--- src/rtl/pipe_hazard_ctrl.sv ---
// rtl/pipe_hazard_ctrl.sv - stall/flush sequencer for the 5-stage RV32 pipeline (optional counters: PIPE_PERF_CNT_EN)
module pipe_hazard_ctrl #(
    parameter int BOOT_CYCLES = 2,
    parameter int MEM_TIMEOUT = 255,
    parameter int CNT_W       = 32
) (
    input  logic             clk,
    input  logic             rstn,
    input  logic [4:0]       rs1_dec,
    input  logic [4:0]       rs2_dec,
    input  logic             use_rs1_dec,
    input  logic             use_rs2_dec,
    input  logic             ex_mem_r,
    input  logic [4:0]       ex_wb_addr,
    input  logic             pc_change_EX,
    input  logic             dmem_req,
    input  logic             dmem_ready,
    output logic             pc_we,
    output logic             if_id_we,
    output logic             if_id_flush,
    output logic             id_ex_we,
    output logic             id_ex_flush,
    output logic             ex_mem_we,
    output logic             mem_wb_we,
    output logic             halted,
    output logic [CNT_W-1:0] cycle_cnt,
    output logic [CNT_W-1:0] stall_cnt,
    output logic [CNT_W-1:0] flush_cnt
);

    localparam int              BOOT_W      = (BOOT_CYCLES > 0) ? $clog2(BOOT_CYCLES + 1) : 1;
    localparam logic [BOOT_W-1:0] BOOT_INIT = BOOT_W'(BOOT_CYCLES);
    localparam logic [15:0]     TIMEOUT_VAL = 16'(MEM_TIMEOUT);
    localparam bit              TIMEOUT_EN  = (MEM_TIMEOUT != 0);

    typedef enum logic [1:0] {
        S_BOOT     = 2'd0,
        S_RUN      = 2'd1,
        S_MEM_WAIT = 2'd2,
        S_HALT     = 2'd3
    } state_t;

    state_t            r_state;
    state_t            w_state_nxt;
    logic [BOOT_W-1:0] r_boot_cnt;
    logic [BOOT_W-1:0] w_boot_nxt;
    logic [15:0]       r_wait_cnt;
    logic [15:0]       w_wait_nxt;
    logic              r_halted;

    logic              w_mem_stall;
    logic              w_hazard;
    logic              w_resolve;

    // Memory stall and load-use detection; register x0 never creates a dependency.
    assign w_mem_stall = dmem_req && !dmem_ready;
    assign w_hazard    = ex_mem_r && (ex_wb_addr != 5'd0) &&
                         ((use_rs1_dec && (rs1_dec == ex_wb_addr)) ||
                          (use_rs2_dec && (rs2_dec == ex_wb_addr)));

    // State register, boot hold counter, memory wait counter and sticky halt flag.
    always_ff @(posedge clk or negedge rstn) begin
        if (!rstn) begin
            r_state    <= S_BOOT;
            r_boot_cnt <= BOOT_INIT;
            r_wait_cnt <= 16'd0;
            r_halted   <= 1'b0;
        end else begin
            r_state    <= w_state_nxt;
            r_boot_cnt <= w_boot_nxt;
            r_wait_cnt <= w_wait_nxt;
            r_halted   <= r_halted || (w_state_nxt == S_HALT);
        end
    end

    // Next-state and strobe generation; the ready cycle of a memory wait reuses the RUN redirect/hazard logic.
    always_comb begin
        w_state_nxt = r_state;
        w_boot_nxt  = r_boot_cnt;
        w_wait_nxt  = r_wait_cnt;
        w_resolve   = 1'b0;
        pc_we       = 1'b0;
        if_id_we    = 1'b0;
        id_ex_we    = 1'b0;
        ex_mem_we   = 1'b0;
        mem_wb_we   = 1'b0;
        if_id_flush = 1'b0;
        id_ex_flush = 1'b0;

        case (r_state)
            S_BOOT: begin
                if_id_flush = 1'b1;
                id_ex_flush = 1'b1;
                if (r_boot_cnt == '0) begin
                    w_state_nxt = S_RUN;
                end else begin
                    w_boot_nxt = r_boot_cnt - 1'b1;
                end
            end
            S_RUN: begin
                if (w_mem_stall) begin
                    w_state_nxt = S_MEM_WAIT;
                    w_wait_nxt  = 16'd1;
                end else begin
                    w_resolve = 1'b1;
                end
            end
            S_MEM_WAIT: begin
                if (!dmem_ready) begin
                    if (r_wait_cnt != 16'hFFFF) begin
                        w_wait_nxt = r_wait_cnt + 16'd1;
                    end
                    if (TIMEOUT_EN && (r_wait_cnt == TIMEOUT_VAL)) begin
                        w_state_nxt = S_HALT;
                    end
                end else begin
                    w_state_nxt = S_RUN;
                    w_resolve   = 1'b1;
                end
            end
            default: begin
                w_state_nxt = S_HALT;
            end
        endcase

        if (w_resolve) begin
            if (pc_change_EX) begin
                pc_we       = 1'b1;
                if_id_we    = 1'b1;
                id_ex_we    = 1'b1;
                ex_mem_we   = 1'b1;
                mem_wb_we   = 1'b1;
                if_id_flush = 1'b1;
                id_ex_flush = 1'b1;
            end else if (w_hazard) begin
                id_ex_we    = 1'b1;
                ex_mem_we   = 1'b1;
                mem_wb_we   = 1'b1;
                id_ex_flush = 1'b1;
            end else begin
                pc_we       = 1'b1;
                if_id_we    = 1'b1;
                id_ex_we    = 1'b1;
                ex_mem_we   = 1'b1;
                mem_wb_we   = 1'b1;
            end
        end
    end

    assign halted = r_halted;

`ifdef PIPE_PERF_CNT_EN
    logic             w_active;
    logic             w_stall_evt;
    logic             w_flush_evt;
    logic [CNT_W-1:0] r_cycle_cnt;
    logic [CNT_W-1:0] r_stall_cnt;
    logic [CNT_W-1:0] r_flush_cnt;

    assign w_active    = (r_state == S_RUN) || (r_state == S_MEM_WAIT);
    assign w_stall_evt = ((r_state == S_RUN) && w_mem_stall) ||
                         ((r_state == S_MEM_WAIT) && !dmem_ready) ||
                         (w_resolve && !pc_change_EX && w_hazard);
    assign w_flush_evt = w_resolve && pc_change_EX;

    // Free-running wrap-around performance counters.
    always_ff @(posedge clk or negedge rstn) begin
        if (!rstn) begin
            r_cycle_cnt <= '0;
            r_stall_cnt <= '0;
            r_flush_cnt <= '0;
        end else begin
            if (w_active) begin
                r_cycle_cnt <= r_cycle_cnt + 1'b1;
            end
            if (w_stall_evt) begin
                r_stall_cnt <= r_stall_cnt + 1'b1;
            end
            if (w_flush_evt) begin
                r_flush_cnt <= r_flush_cnt + 1'b1;
            end
        end
    end

    assign cycle_cnt = r_cycle_cnt;
    assign stall_cnt = r_stall_cnt;
    assign flush_cnt = r_flush_cnt;
`else
    assign cycle_cnt = '0;
    assign stall_cnt = '0;
    assign flush_cnt = '0;
`endif

endmodule

--- config.mk ---
export PLATFORM = ihp-sg13g2
export DESIGN_NAME = pipe_hazard_ctrl
export DESIGN_NICKNAME = d
export VERILOG_FILES = /design/src/rtl/pipe_hazard_ctrl.sv
export SDC_FILE = /design/constraint.sdc
export NUM_CORES = 1
export LEC_CHECK = 0
export ABC_AREA = 1
export BUFFER_PORTS_ARGS = -buffer_cell sg13g2_buf_2
export CORE_MARGIN = 20
export CORE_UTILIZATION = 40
export DETAILED_ROUTE_END_ITERATION = 10
export GPL_ROUTABILITY_DRIVEN = 0
export PLACE_DENSITY = 0.76
export SETUP_SLACK_MARGIN = 0.3
export SLEW_MARGIN = 10
export SYNTH_ARGS = -nofsm -noshare
export SYNTH_HDL_FRONTEND = slang
export SYNTH_SLANG_ARGS = --single-unit
--- constraint.sdc ---
create_clock -name clk -period 4.5 [get_ports clk]
set_clock_uncertainty 0.1 [all_clocks]
set_input_delay 0.225 -clock clk [delete_from_list [all_inputs] [get_ports clk]]
set_output_delay 0.225 -clock clk [all_outputs]
set_load 0.005 [all_outputs]
# == Word level (Yosys, flattened, before mapping) ==
# Index checks and enable logic that the tools add are counted.
# op_classes
add_sub_neg,2
eq_ne,10
mux,22
bitwise_logic,1
n_reduce_logical,14
# op_table
op,n
$mux 16,3
$pmux 16 s2,1
$add 16x1->16 const B,1
$eq 16x8->1 const B,1
$ne 16x16->1 const B,1
$mux 1,12
$eq 5x5->1,2
$mux 2,4
$ne 2x2->1 const B,3
$pmux 2 s3,1
$logic_and 1x1->1,5
$reduce_bool 5->1,1
$eq 2x2->1 const B,2
$logic_not 2->1,2
$reduce_and 4->1,1
$eq 2x1->1 const B,1
$logic_or 1x1->1,2
$pmux 1 s2,1
$reduce_and 2->1,1
$reduce_bool 2->1,1
$sub 2x1->2 const B,1
$logic_not 1->1,1
$not 1->1,1
# totals
ff_bits,21
inputBits,23
elab_cells,53

# == Longest topological paths before layout ==
# Gate-level depths: netlist (run 1).
# depth
depth_word,7
depth_mapped,12
ltp_nobuf,11

# == Least setup slack after synthesis (run 1) ==
# No wires, ideal clock.
# synth_path
kind,register to register
start,reg r_wait_cnt[0]
end,reg r_wait_cnt[0]
arrival_time_ns,1.333
setup_slack_ns,2.948
path_stages_with_launch,13
synth_period_minus_slack_ns,1.552
path_cell_list,dfrbpq_1 > nand2_2 > nor3_2 > nand4_1 > nor3_2 > nand4_1 > nor3_2 > nand3_1 > buf_4 > nand2_2 > buf_8 > nand2_1 > nand2_1
# synth_between
elab_chain_cells,4
elab_cells_between_ends,7
cone_classes,1 x add/sub; 2 x eq/ne; 3 x mux; 1 x reduce/logical
# synth_lines
element,line_no,source
"start, declared",47,logic [15:0] r_wait_cnt;
"start signal, assigned",71,r_wait_cnt <= w_wait_nxt;
$add 16x1->16,111,w_wait_nxt = r_wait_cnt + 16'd1;
$mux 16,110,if (r_wait_cnt != 16'hFFFF) begin
$mux 16,109,if (!dmem_ready) begin
$pmux 16 s2,90,case (r_state)
# Several ways; a longest one is shown, not always the timed one. The select of a mux whose other input is x is not followed.
# A chain may end at the register's enable or synchronous reset.

# == Final worst setup path (run 1) ==
# layout_path
start,reg r_wait_cnt[0]
end,reg r_wait_cnt[7]
# The elaborated chain is that of the path after synthesis.

==> run_results.csv, run 1 <==
group,metric,value,unit
status,status,"finished clean",
pwr,power.leakage,248,nW
yosys,synth_ff_type,"dfrbpq_1",
clock_network,clkSinkCount,21,
yosys,ys_seq_area_share,32.1,%
cells_and_area,final_common_cell,"tielo",
pwr,ir_worst_vdd,1.28,mV
routing,top_layer,"Metal4",
floorplan,die_x,129,um
pwr,power_density,144,nW/um2
flow_run,drv_cap,0,
sta,maxSlewViolCount,0,
global_route,grt_overflow,0,
place,dp_cells,318,
routing,metal3_length,2950,um
cells_and_area,final_cells,326,
sta,finalSetupViolations,0,
floorplan,core_area,7420,um2
sta,finalHoldViolCount,0,
sta,setup_ws,2.40,ns
routing,drtPass1Iterations,4,
place,port_buffers,30,
global_route,grt_pass1_vias,1422,
yosys,syn_area_per_cell,11.0,um2
sta,max_clock_freq,477,MHz
routing,metal4WireLength,105,um
clock_network,root_buffer,"buf_4",
yosys,synth_top_area_share,32.1,%
cells_and_area,final_nets,348,
sta,period_share,46.6,%
sta,final.min_clock_period,2.10,ns
routing,wl_metal2,3820,um
clock_network,hold_buffers,0,
cells_and_area,post_route_cells_drive_above_1_share,12.9,%
yosys,ys_types,24,
min_path,hp-class,"in2reg",
sta,slew_headroom,88.0,%
sta,fin_tns_setup,0,ns
cells_and_area,multiInputGateArea,1240,um2
global_route,grt_antenna_before_repair,0,
cells_and_area,antenna_cells,0,
routing,drtAntennaViolNets,0,
yosys,yosysWarnings,1,
place,hpwl,5990,um
routing,avgViaCountPerCell,4.41,
floorplan,dieArea,16800,um2
clock_network,clk_latency,0.19,ns
critical_path,cp-end-kind,"flop",
critical_path,critPathMaxFanout,8,
yosys,synth_area,3200,um2
floorplan,taps,0,
cells_and_area,syn_to_final_growth,9.58,%
routing,wire_per_inst,21.1,um
routing,first_iter_violations,90,
clock_network,clk_pin_slew,0.04,ns
yosys,synth_area_leaders,"dfrbpq_1 32%, buf_1 23%, nand2_1 8.4%, nand3_1 5.7%, nor2_1 5.4%",
cells_and_area,layout_common_cells,"96 x tielo, 37 x nand2_1, 30 x buf_2, 28 x inv_1, 24 x nor2_1",
yosys,syn-instance-count,291,
critical_path,critPathKind,"reg2reg",
global_route,grtUsageTotal,5.40,%
critical_path,startpoint_type,"flop",
floorplan,start_util,43.1,%
floorplan,ios,127,
global_route,grt_max_degree,9,
cells_and_area,seq_area,1030,um2
floorplan,die_y,129,um
routing,routed-via-count,1437,
clock_network,h-tree-depth,2,
cells_and_area,fill_cells,481,
clock_network,cts_tree,"built",
yosys,synth_area_leader_cell,"dfrbpq_1",
sta,rsz0062_at_grt,"false",
yosys,ys_seq_elements,21,
routing,route.detailed.drc,0,
global_route,grt_first_pass_wirelength,9780,um
clock_network,cts_resized,0,
critical_path,cp.arrival,2.07,ns
routing,wl,6870,um
clock_network,cts_buffers,5,
sta,tightestPinTransition,0.300,ns
critical_path,cp.required,4.47,ns
sta,drv_fanout,0,
place,pre_cts_slack,2.44,ns
clock_network,post-cts-setup-buffers,0,
clock_network,clockBufferDepth,2,
floorplan,rows,22,
==> worst paths after layout <==
path                                           start                         end  slack [ns]  depth (start not counted)
setup / recovery           r_wait_cnt[0]$_DFFE_PN0P_   r_wait_cnt[7]$_DFFE_PN0P_        2.40                         11
hold / removal                              dmem_req        r_state[1]$_DFF_PN0_        0.16                          3
max in group asynchronous                       rstn  r_wait_cnt[10]$_DFFE_PN0P_        3.84                          2
setup reg to reg           r_wait_cnt[0]$_DFFE_PN0P_   r_wait_cnt[7]$_DFFE_PN0P_        2.40                         11
min in group asynchronous                       rstn   r_wait_cnt[2]$_DFFE_PN0P_        0.17                          1
hold reg to reg                     halted$_DFF_PN0_            halted$_DFF_PN0_        0.18                          1
==> cell usage after synthesis, types with 4 or more instances <==
cell type,number
nand2_2,4
nor4_1,5
nor2_1,24
nand3_1,20
nor3_1,14
xnor2_1,4
buf_1,101
dfrbpq_1,21
inv_1,25
nand2_1,37
nor2b_1,5
nand4_1,5
a21oi_1,5
o21ai_1,5
==> critical path, stage by stage (launching register included) <==
cell      delay, ns
dfrbpq_1       0.21
nand2_2        0.08
nor3_2         0.13
nand4_1        0.20
nor3_2         0.15
nand4_1        0.18
nor3_2         0.14
nand3_1        0.30
nand2_2        0.15
buf_1          0.20
nand2_1        0.08
nand2_1        0.04
==> per-stage QoR <==
step,power (mW),utilization [%],cell area (um2),hold WS (ns)
after detailed placement,0.420,46.1,3420,0.176
after floorplan,0.397,-,3890,0.159
after global placement,0.417,46.1,3420,0.168
final,0.505,47.3,3510,0.163
after CTS,0.504,47.3,3510,0.163
after global routing,0.532,47.3,3510,0.163
==> registers in the layout (all words and copies together) (netlist names) <==
signal / cells
halted: 1
r_boot_cnt: 2
r_state: 2
r_wait_cnt: 16
==> area by class of cell <==
class / count / share of cell area (%)
clock buffer: 5 / 2.07
clock inverter: 3 / 0.465
inverter: 25 / 3.88
multi-input combinational: 139 / 35.2
sequential: 21 / 29.3
tie: 96 / 19.9
timing repair buffer: 37 / 9.20
==> metal layers <==
| metal | track usage, % | up-vias |
|---|---|---|
| Metal1 | - | 808 |
| Metal2 | 14.2 | 613 |
| Metal3 | 8.14 | 16 |
| Metal4 | 0 | 0 |
| Metal5 | 0 | - |
==> power by group <==
group	internal, mW	switching, mW
combinational	0.0423	0.0767
sequential	0.289	0.0123
clock	0.0429	0.0416
==> cell families (layout without fill, tap and decap cells) <==
group / Yosys count / in the layout / synth area share (%)
flip-flops: 21 / 21 / 32.1
other: 1 / 96 / 0.227
buffers and inverters: 130 / 70 / 29.1
XOR/XNOR: 6 / 6 / 2.72
AND/OR/NAND/NOR: 121 / 121 / 32.3
AO/OA/AOI/OAI: 12 / 12 / 3.57
Note: power is estimated with default switching activity, not from simulation.
==> run 2: changes to the inputs <==
- PLACE_DENSITY: 0.76 -> 0.78
- clock period: 4.5 -> 1.7 ns (I/O delays scaled with it)
==> run 2 against run 1 <==
  * Largest power group unchanged
  * Sequential power grew to 2.7 times the previous value
  * Utilization grew 4.7 points
  * Critical path type unchanged
  * Global-route usage grew 0.50 points
  * Worst setup slack lost 2.3 ns
==> run_results.csv, run 2 (synthesis results as in run 1) <==
group,metric,value,unit
global_route,grt_first_pass_wirelength,10700,um
clock_network,root_buffer,"buf_4",
clock_network,h-tree-depth,2,
floorplan,dieArea,16800,um2
place,hpwl,6230,um
cells_and_area,final_common_cell,"tielo",
place,port_buffers,30,
floorplan,ios,127,
critical_path,cp.required,1.68,ns
routing,drtPass1Iterations,4,
sta,tightestPinTransition,0.257,ns
cells_and_area,largest_reg_flops,16,
global_route,grt_antenna_before_repair,0,
sta,final.min_clock_period,1.58,ns
routing,wire_per_inst,21.5,um
global_route,grtUsagemetal4,0,%
global_route,busiest_layer,"Metal2",
cells_and_area,syn_to_final_growth,20.4,%
cells_and_area,post_route_cells_drive_above_1_share,21.1,%
clock_network,clkSinkCount,21,
cells_and_area,antenna_cells,0,
sta,setup_ws,0.121,ns
cells_and_area,largest-register,"r_wait_cnt",
critical_path,crit_chain,"nand2_2, nor3_2, nand4_1, nor3_2, buf_1, buf_1, buf_1, buf_1, buf_1, buf_1, nor2_1, nor3_1, nand3_1, nand2_2",
flow_run,drv_cap,0,
routing,first_iter_violations,91,
global_route,grtUsageTotal,5.90,%
critical_path,r2r_slack,0.12,ns
min_path,hp-class,"in2async",
sta,finalHoldViolCount,0,
floorplan,die_y,129,um
sta,finalSetupViolations,0,
floorplan,start_util,43.1,%
routing,route.detailed.drc,0,
clock_network,clk_latency,0.19,ns
sta,slew_headroom,89.8,%
floorplan,die_x,129,um
sta,rsz0062_at_grt,"true",
sta,whs,0.0207,ns
sta,period_share,92.9,%
pwr,power.total,1.44,mW
global_route,grt_overflow,0,
critical_path,slowest_stage,"dfrbpq_2",
routing,avgViaCountPerCell,4.48,
pwr,ir_worst_vdd,4.52,mV
cells_and_area,final_cells,350,
sta,max_clock_freq,633,MHz
critical_path,cp-end-kind,"flop",
cells_and_area,final_nets,372,
clock_network,cts_buffers,5,
global_route,grt_pass1_vias,1668,
place,pre_cts_slack,0.0628,ns
global_route,metal3_usage,9.06,%
critical_path,r2r_end,"r_wait_cnt[9]$_DFFE_PN0P_",
routing,wl,7520,um
routing,routed-via-count,1567,
sta,maxSlewViolCount,0,
critical_path,r2r-start,"r_wait_cnt[1]$_DFFE_PN0P_",
clock_network,cts_tree,"built",
floorplan,core_area,7420,um2
critical_path,startpoint_type,"flop",
floorplan,rows,22,
global_route,grtUsagemetal2,15.3,%
cells_and_area,largestRegisters,"r_wait_cnt x16, r_boot_cnt x2, r_state x2",
global_route,grt_max_degree,9,
clock_network,clk_pin_slew,0.05,ns
sta,drv_fanout,0,
critical_path,r2r_cells,14,
critical_path,crit_path_frequent_cell,"buf_1",
routing,drtAntennaViolNets,0,
cells_and_area,layout_common_cells,"96 x tielo, 32 x buf_2, 26 x inv_1, 24 x nor2_1, 23 x buf_1",
critical_path,critPathMaxFanout,2,
critical_path,critPathKind,"reg2reg",
critical_path,max_stage_delay,0.19,ns
status,status,"finished clean",
clock_network,clockBufferDepth,2,
pwr,power.leakage,234,nW
place,dp_cells,326,
critical_path,cp.arrival,1.55,ns
pwr,power_density,373,nW/um2
floorplan,taps,0,
## run 2: cell count changes in the layout (fill, tap and decap cells not counted), moves of 4 or more
cell	delta
nand2_1	-17
nand2_2	+17
buf_1	+16
buf_8	+5
dfrbpq_1	-4
dfrbpq_2	+4
## run 2: layout make-up
cell class | instances | area (um2)
timing repair buffer | 61 | 590
clock inverter | 3 | 16.3
inverter | 25 | 140
multi-input combinational | 139 | 1300
clock buffer | 5 | 72.6
tie | 96 | 697
sequential | 21 | 1040
fill | 450 | 3570
## run 2: power by group
| part | internal [mW] | switching, mW |
|---|---|---|
| clock network | 0.114 | 0.119 |
| registers | 0.768 | 0.0306 |
| logic | 0.161 | 0.245 |
| total | 1.04 | 0.395 |
## run 2: worst max-delay path by stage
stage	start	cells past startpoint	to
2_1_floorplan	r_wait_cnt[0]$_DFFE_PN0P_	12	r_wait_cnt[14]$_DFFE_PN0P_
3_3_place_gp	r_wait_cnt[0]$_DFFE_PN0P_	12	r_wait_cnt[13]$_DFFE_PN0P_
3_5_place_dp	r_wait_cnt[1]$_DFFE_PN0P_	11	r_wait_cnt[2]$_DFFE_PN0P_
4_1_cts	r_wait_cnt[1]$_DFFE_PN0P_	11	r_wait_cnt[7]$_DFFE_PN0P_
5_1_grt	r_wait_cnt[1]$_DFFE_PN0P_	11	r_wait_cnt[1]$_DFFE_PN0P_
6_report	r_wait_cnt[1]$_DFFE_PN0P_	14	r_wait_cnt[9]$_DFFE_PN0P_
## run 2: metrics by stage
stage	cell area [um2]	TNS, ns	utilization [%]
floorplan	3900	0	-
global placement	3520	0	47.4
detailed placement	3520	0	47.4
CTS	3770	0	50.8
global route	3860	-0.0565	51.9
finish	3860	0	51.9
## run 2: worst max-delay path: cells and delay by family, from the launching register on
family	cells	cell delay (ns)
and+or+nand+nor	8	0.74
DFF	1	0.19
buffers and inverters	6	0.42
## run 2: repair_timing
action / CTS / global route
endpoints found under the setup margin: 16 / 18
hold endpoints to repair: 0 / 0
hold buffers: 0 / 0
gates resized for setup: 16 / 13
pin swaps: 14 / 6
setup buffers: 13 / 3
## run 2: per-layer routing
layer,wire (um),vias to the layer above
Metal1,-,865
Metal2,4100,673
Metal3,3250,29
Metal4,172,0
Metal5,0,-
==> run 3: changes to the inputs <==
- ABC_AREA: 1 -> not set
==> run 3 against run 2 <==
  * Maximum frequency grew 19%
  * Sequential share of layout area grew 2.0 points
  * Combinational power shrank 12%
  * Final cell count shrank 13%
  * Clock-buffer cell count is the same
  * Synthesized cell count shrank 7.9%
  * Largest cell class unchanged
  * Largest power group unchanged
==> run_results.csv, run 3 <==
group,metric,value,unit
status,status,"finished clean",
floorplan,die_x,130,um
pwr,ir_worst_vdd,2.51,mV
global_route,grt_overflow,0,
routing,route.detailed.drc,0,
routing,wl,7280,um
place,dp_cells,294,
pwr,power_density,386,nW/um2
global_route,grtUsagemetal2,15.6,%
cells_and_area,largest_reg_flops,16,
yosys,yosysMostFrequentCell,"buf_1",
clock_network,clkSinkCount,21,
clock_network,cts_tree,"built",
critical_path,critPathKind,"reg2reg",
yosys,synth_area,3210,um2
global_route,grt_pass1_vias,1505,
place,placed_cell_area,3450,um2
critical_path,max_stage_delay,0.22,ns
yosys,synth_comb_area_leader,"buffers and inverters",
critical_path,cp-end-kind,"flop",
cells_and_area,largestRegisters,"r_wait_cnt x16, r_boot_cnt x2, r_state x2",
yosys,syn-instance-count,268,
yosys,muxShareOfSynthArea,0.565,%
global_route,grtUsageTotal,5.84,%
floorplan,core_area,7760,um2
cells_and_area,layout_common_cells,"96 x tielo, 31 x buf_2, 25 x o21ai_1, 21 x dfrbpq_1, 13 x a21oi_1",
floorplan,die_y,130,um
global_route,busiest_layer,"Metal2",
pwr,power.total,1.38,mW
critical_path,cp.arrival,1.30,ns
min_path,hp-class,"in2async",
yosys,yosys.area_share.simple,23.1,%
critical_path,r2r_cells,7,
sta,max_clock_freq,753,MHz
clock_network,clk_pin_slew,0.04,ns
pwr,power.leakage,272,nW
global_route,metal3_usage,8.60,%
cells_and_area,design_area,3570,um2
sta,finalHoldViolCount,0,
floorplan,ios,127,
cells_and_area,final_cells,305,
sta,rsz0062_at_grt,"true",
routing,avgViaCountPerCell,4.91,
critical_path,critPathTopFamily,"buffers and inverters",
sta,period_share,78.1,%
yosys,yosysWarnings,1,
sta,whs,0.0271,ns
cells_and_area,final_nets,327,
yosys,synth_ff_type,"dfrbpq_1",
critical_path,slowest_stage,"dfrbpq_1",
global_route,grt_first_pass_wirelength,10700,um
place,pre_cts_slack,0.206,ns
clock_network,clockBufferDepth,2,
yosys,synth_compound_area_share,15.0,%
sta,drv_fanout,0,
floorplan,start_util,41.4,%
cells_and_area,postLayoutCoreUtil,45.9,%
critical_path,startpoint_type,"flop",
yosys,yosys-top-cells-count,"102 x buf_1, 25 x o21ai_1, 21 x dfrbpq_1",
sta,fin_tns_setup,0,ns
yosys,synth_xor_area_share,4.52,%
clock_network,cts_buffers,5,
floorplan,rows,23,
cells_and_area,syn_to_final_growth,11.0,%
yosys,ys_seq_area_share,32.0,%
critical_path,r2r_end,"r_wait_cnt[14]$_DFFE_PN0P_",
sta,finalSetupViolations,0,
place,port_buffers,30,
cells_and_area,largest-register,"r_wait_cnt",
yosys,synth_area_leaders,"dfrbpq_1 32%, buf_1 23%, o21ai_1 7.1%, a21oi_1 4.0%, xor2_1 3.6%",
routing,first_iter_violations,52,
routing,drtPass1Iterations,4,
sta,maxSlewViolCount,0,
yosys,synth_top_area_share,32.0,%
sta,slew_headroom,90.1,%
sta,final.min_clock_period,1.33,ns
flow_run,drv_cap,0,
critical_path,path_buf_inv,2,
routing,wire_per_inst,23.9,um
sta,setup_ws,0.373,ns
clock_network,clk_latency,0.19,ns
cells_and_area,final_common_cell,"tielo",
critical_path,crit_cells,7,
global_route,grt_max_degree,9,
routing,routed-via-count,1499,
critical_path,r2r-start,"r_state[0]$_DFF_PN0_",
routing,drtAntennaViolNets,0,
clock_network,root_buffer,"buf_4",
cells_and_area,antenna_cells,0,
critical_path,r2r_slack,0.37,ns
clock_network,h-tree-depth,2,
global_route,grt_antenna_before_repair,0,
yosys,syn_area_per_cell,12.0,um2
floorplan,taps,0,
critical_path,cp.required,1.67,ns
global_route,grtUsagemetal4,0.0834,%
yosys,synth_area_leader_cell,"dfrbpq_1",
cells_and_area,post_route_cells_drive_above_1_share,14.1,%
floorplan,dieArea,16800,um2
place,hpwl,6220,um
sta,tightestPinTransition,0.249,ns
yosys,ys_seq_elements,21,
yosys,ys_types,32,
critical_path,critPathMaxFanout,7,
critical_path,crit_chain,"buf_1, nand3b_1, a21oi_2, o21ai_1, buf_2, nand2b_1, mux2_1",
[run 3: cell types whose count changed in the layout (fill, tap and decap cells not counted), moves of 6 or more]
| cell | previous run | this run |
|---|---|---|
| nand2_2 | 21 | 0 |
| o21ai_1 | 5 | 25 |
| inv_1 | 26 | 8 |
| buf_1 | 23 | 7 |
| nor2_1 | 24 | 8 |
| nand3_1 | 20 | 7 |
| nand2_1 | 20 | 10 |
| a21oi_1 | 5 | 13 |
| a21o_1 | 1 | 8 |
| xor2_1 | 2 | 8 |
[run 3: how the worst max path moves through the flow]
stage	startpoint	to	slack [ns]
6_report	r_state[0]$_DFF_PN0_	r_wait_cnt[14]$_DFFE_PN0P_	0.37
5_1_grt	r_state[0]$_DFF_PN0_	r_wait_cnt[14]$_DFFE_PN0P_	0.29
4_1_cts	r_wait_cnt[8]$_DFFE_PN0P_	r_wait_cnt[14]$_DFFE_PN0P_	0.34
3_5_place_dp	r_wait_cnt[8]$_DFFE_PN0P_	r_wait_cnt[14]$_DFFE_PN0P_	0.21
3_3_place_gp	r_wait_cnt[7]$_DFFE_PN0P_	r_wait_cnt[14]$_DFFE_PN0P_	0.27
2_1_floorplan	r_wait_cnt[8]$_DFFE_PN0P_	r_wait_cnt[14]$_DFFE_PN0P_	0.42
[run 3: final cells by class]
cell class / instances / area [um2]
inverter: 5 / 27.2
fill: 479 / 4200
multi-input combinational: 137 / 1390
clock buffer: 5 / 72.6
sequential: 21 / 1030
tie: 96 / 697
timing repair buffer: 38 / 332
clock inverter: 3 / 16.3
[run 3: cells by family after synthesis]
| logic type | Yosys count |
|---|---|
| buffers and inverters | 109 |
| and+or+nand+nor | 77 |
| AOI/OAI and AO/OA | 49 |
| DFF | 21 |
| xor gates and xnor gates | 10 |
| muxes | 1 |
| other | 1 |
[run 3: routing by layer]
layer	share of wire [%]	wire, um
Metal5	0	0
Metal2	57	4140
Metal3	41	2960
Metal4	2.4	174
[run 3: power by group]
part           switching (mW)  internal, mW  total [mW]
clock                   0.110         0.114       0.224
sequential             0.0449         0.748       0.793
combinational           0.210         0.148       0.358
total                   0.366          1.01        1.38
[run 3: timing repair]
action                     4_1_cts  5_1_grt
gates cloned                     0        0
hold buffers                     0        0
gates resized for setup          0        2
setup buffers                    2        1
pin swaps                        1        2
setup endpoints to repair        5        9
[run 3: worst reg2reg max path: stages (launching register included)]
cell,delay [ns]
dfrbpq_1,0.22
buf_1,0.16
nand3b_1,0.16
a21oi_2,0.17
o21ai_1,0.09
buf_2,0.11
nand2b_1,0.10
mux2_1,0.12
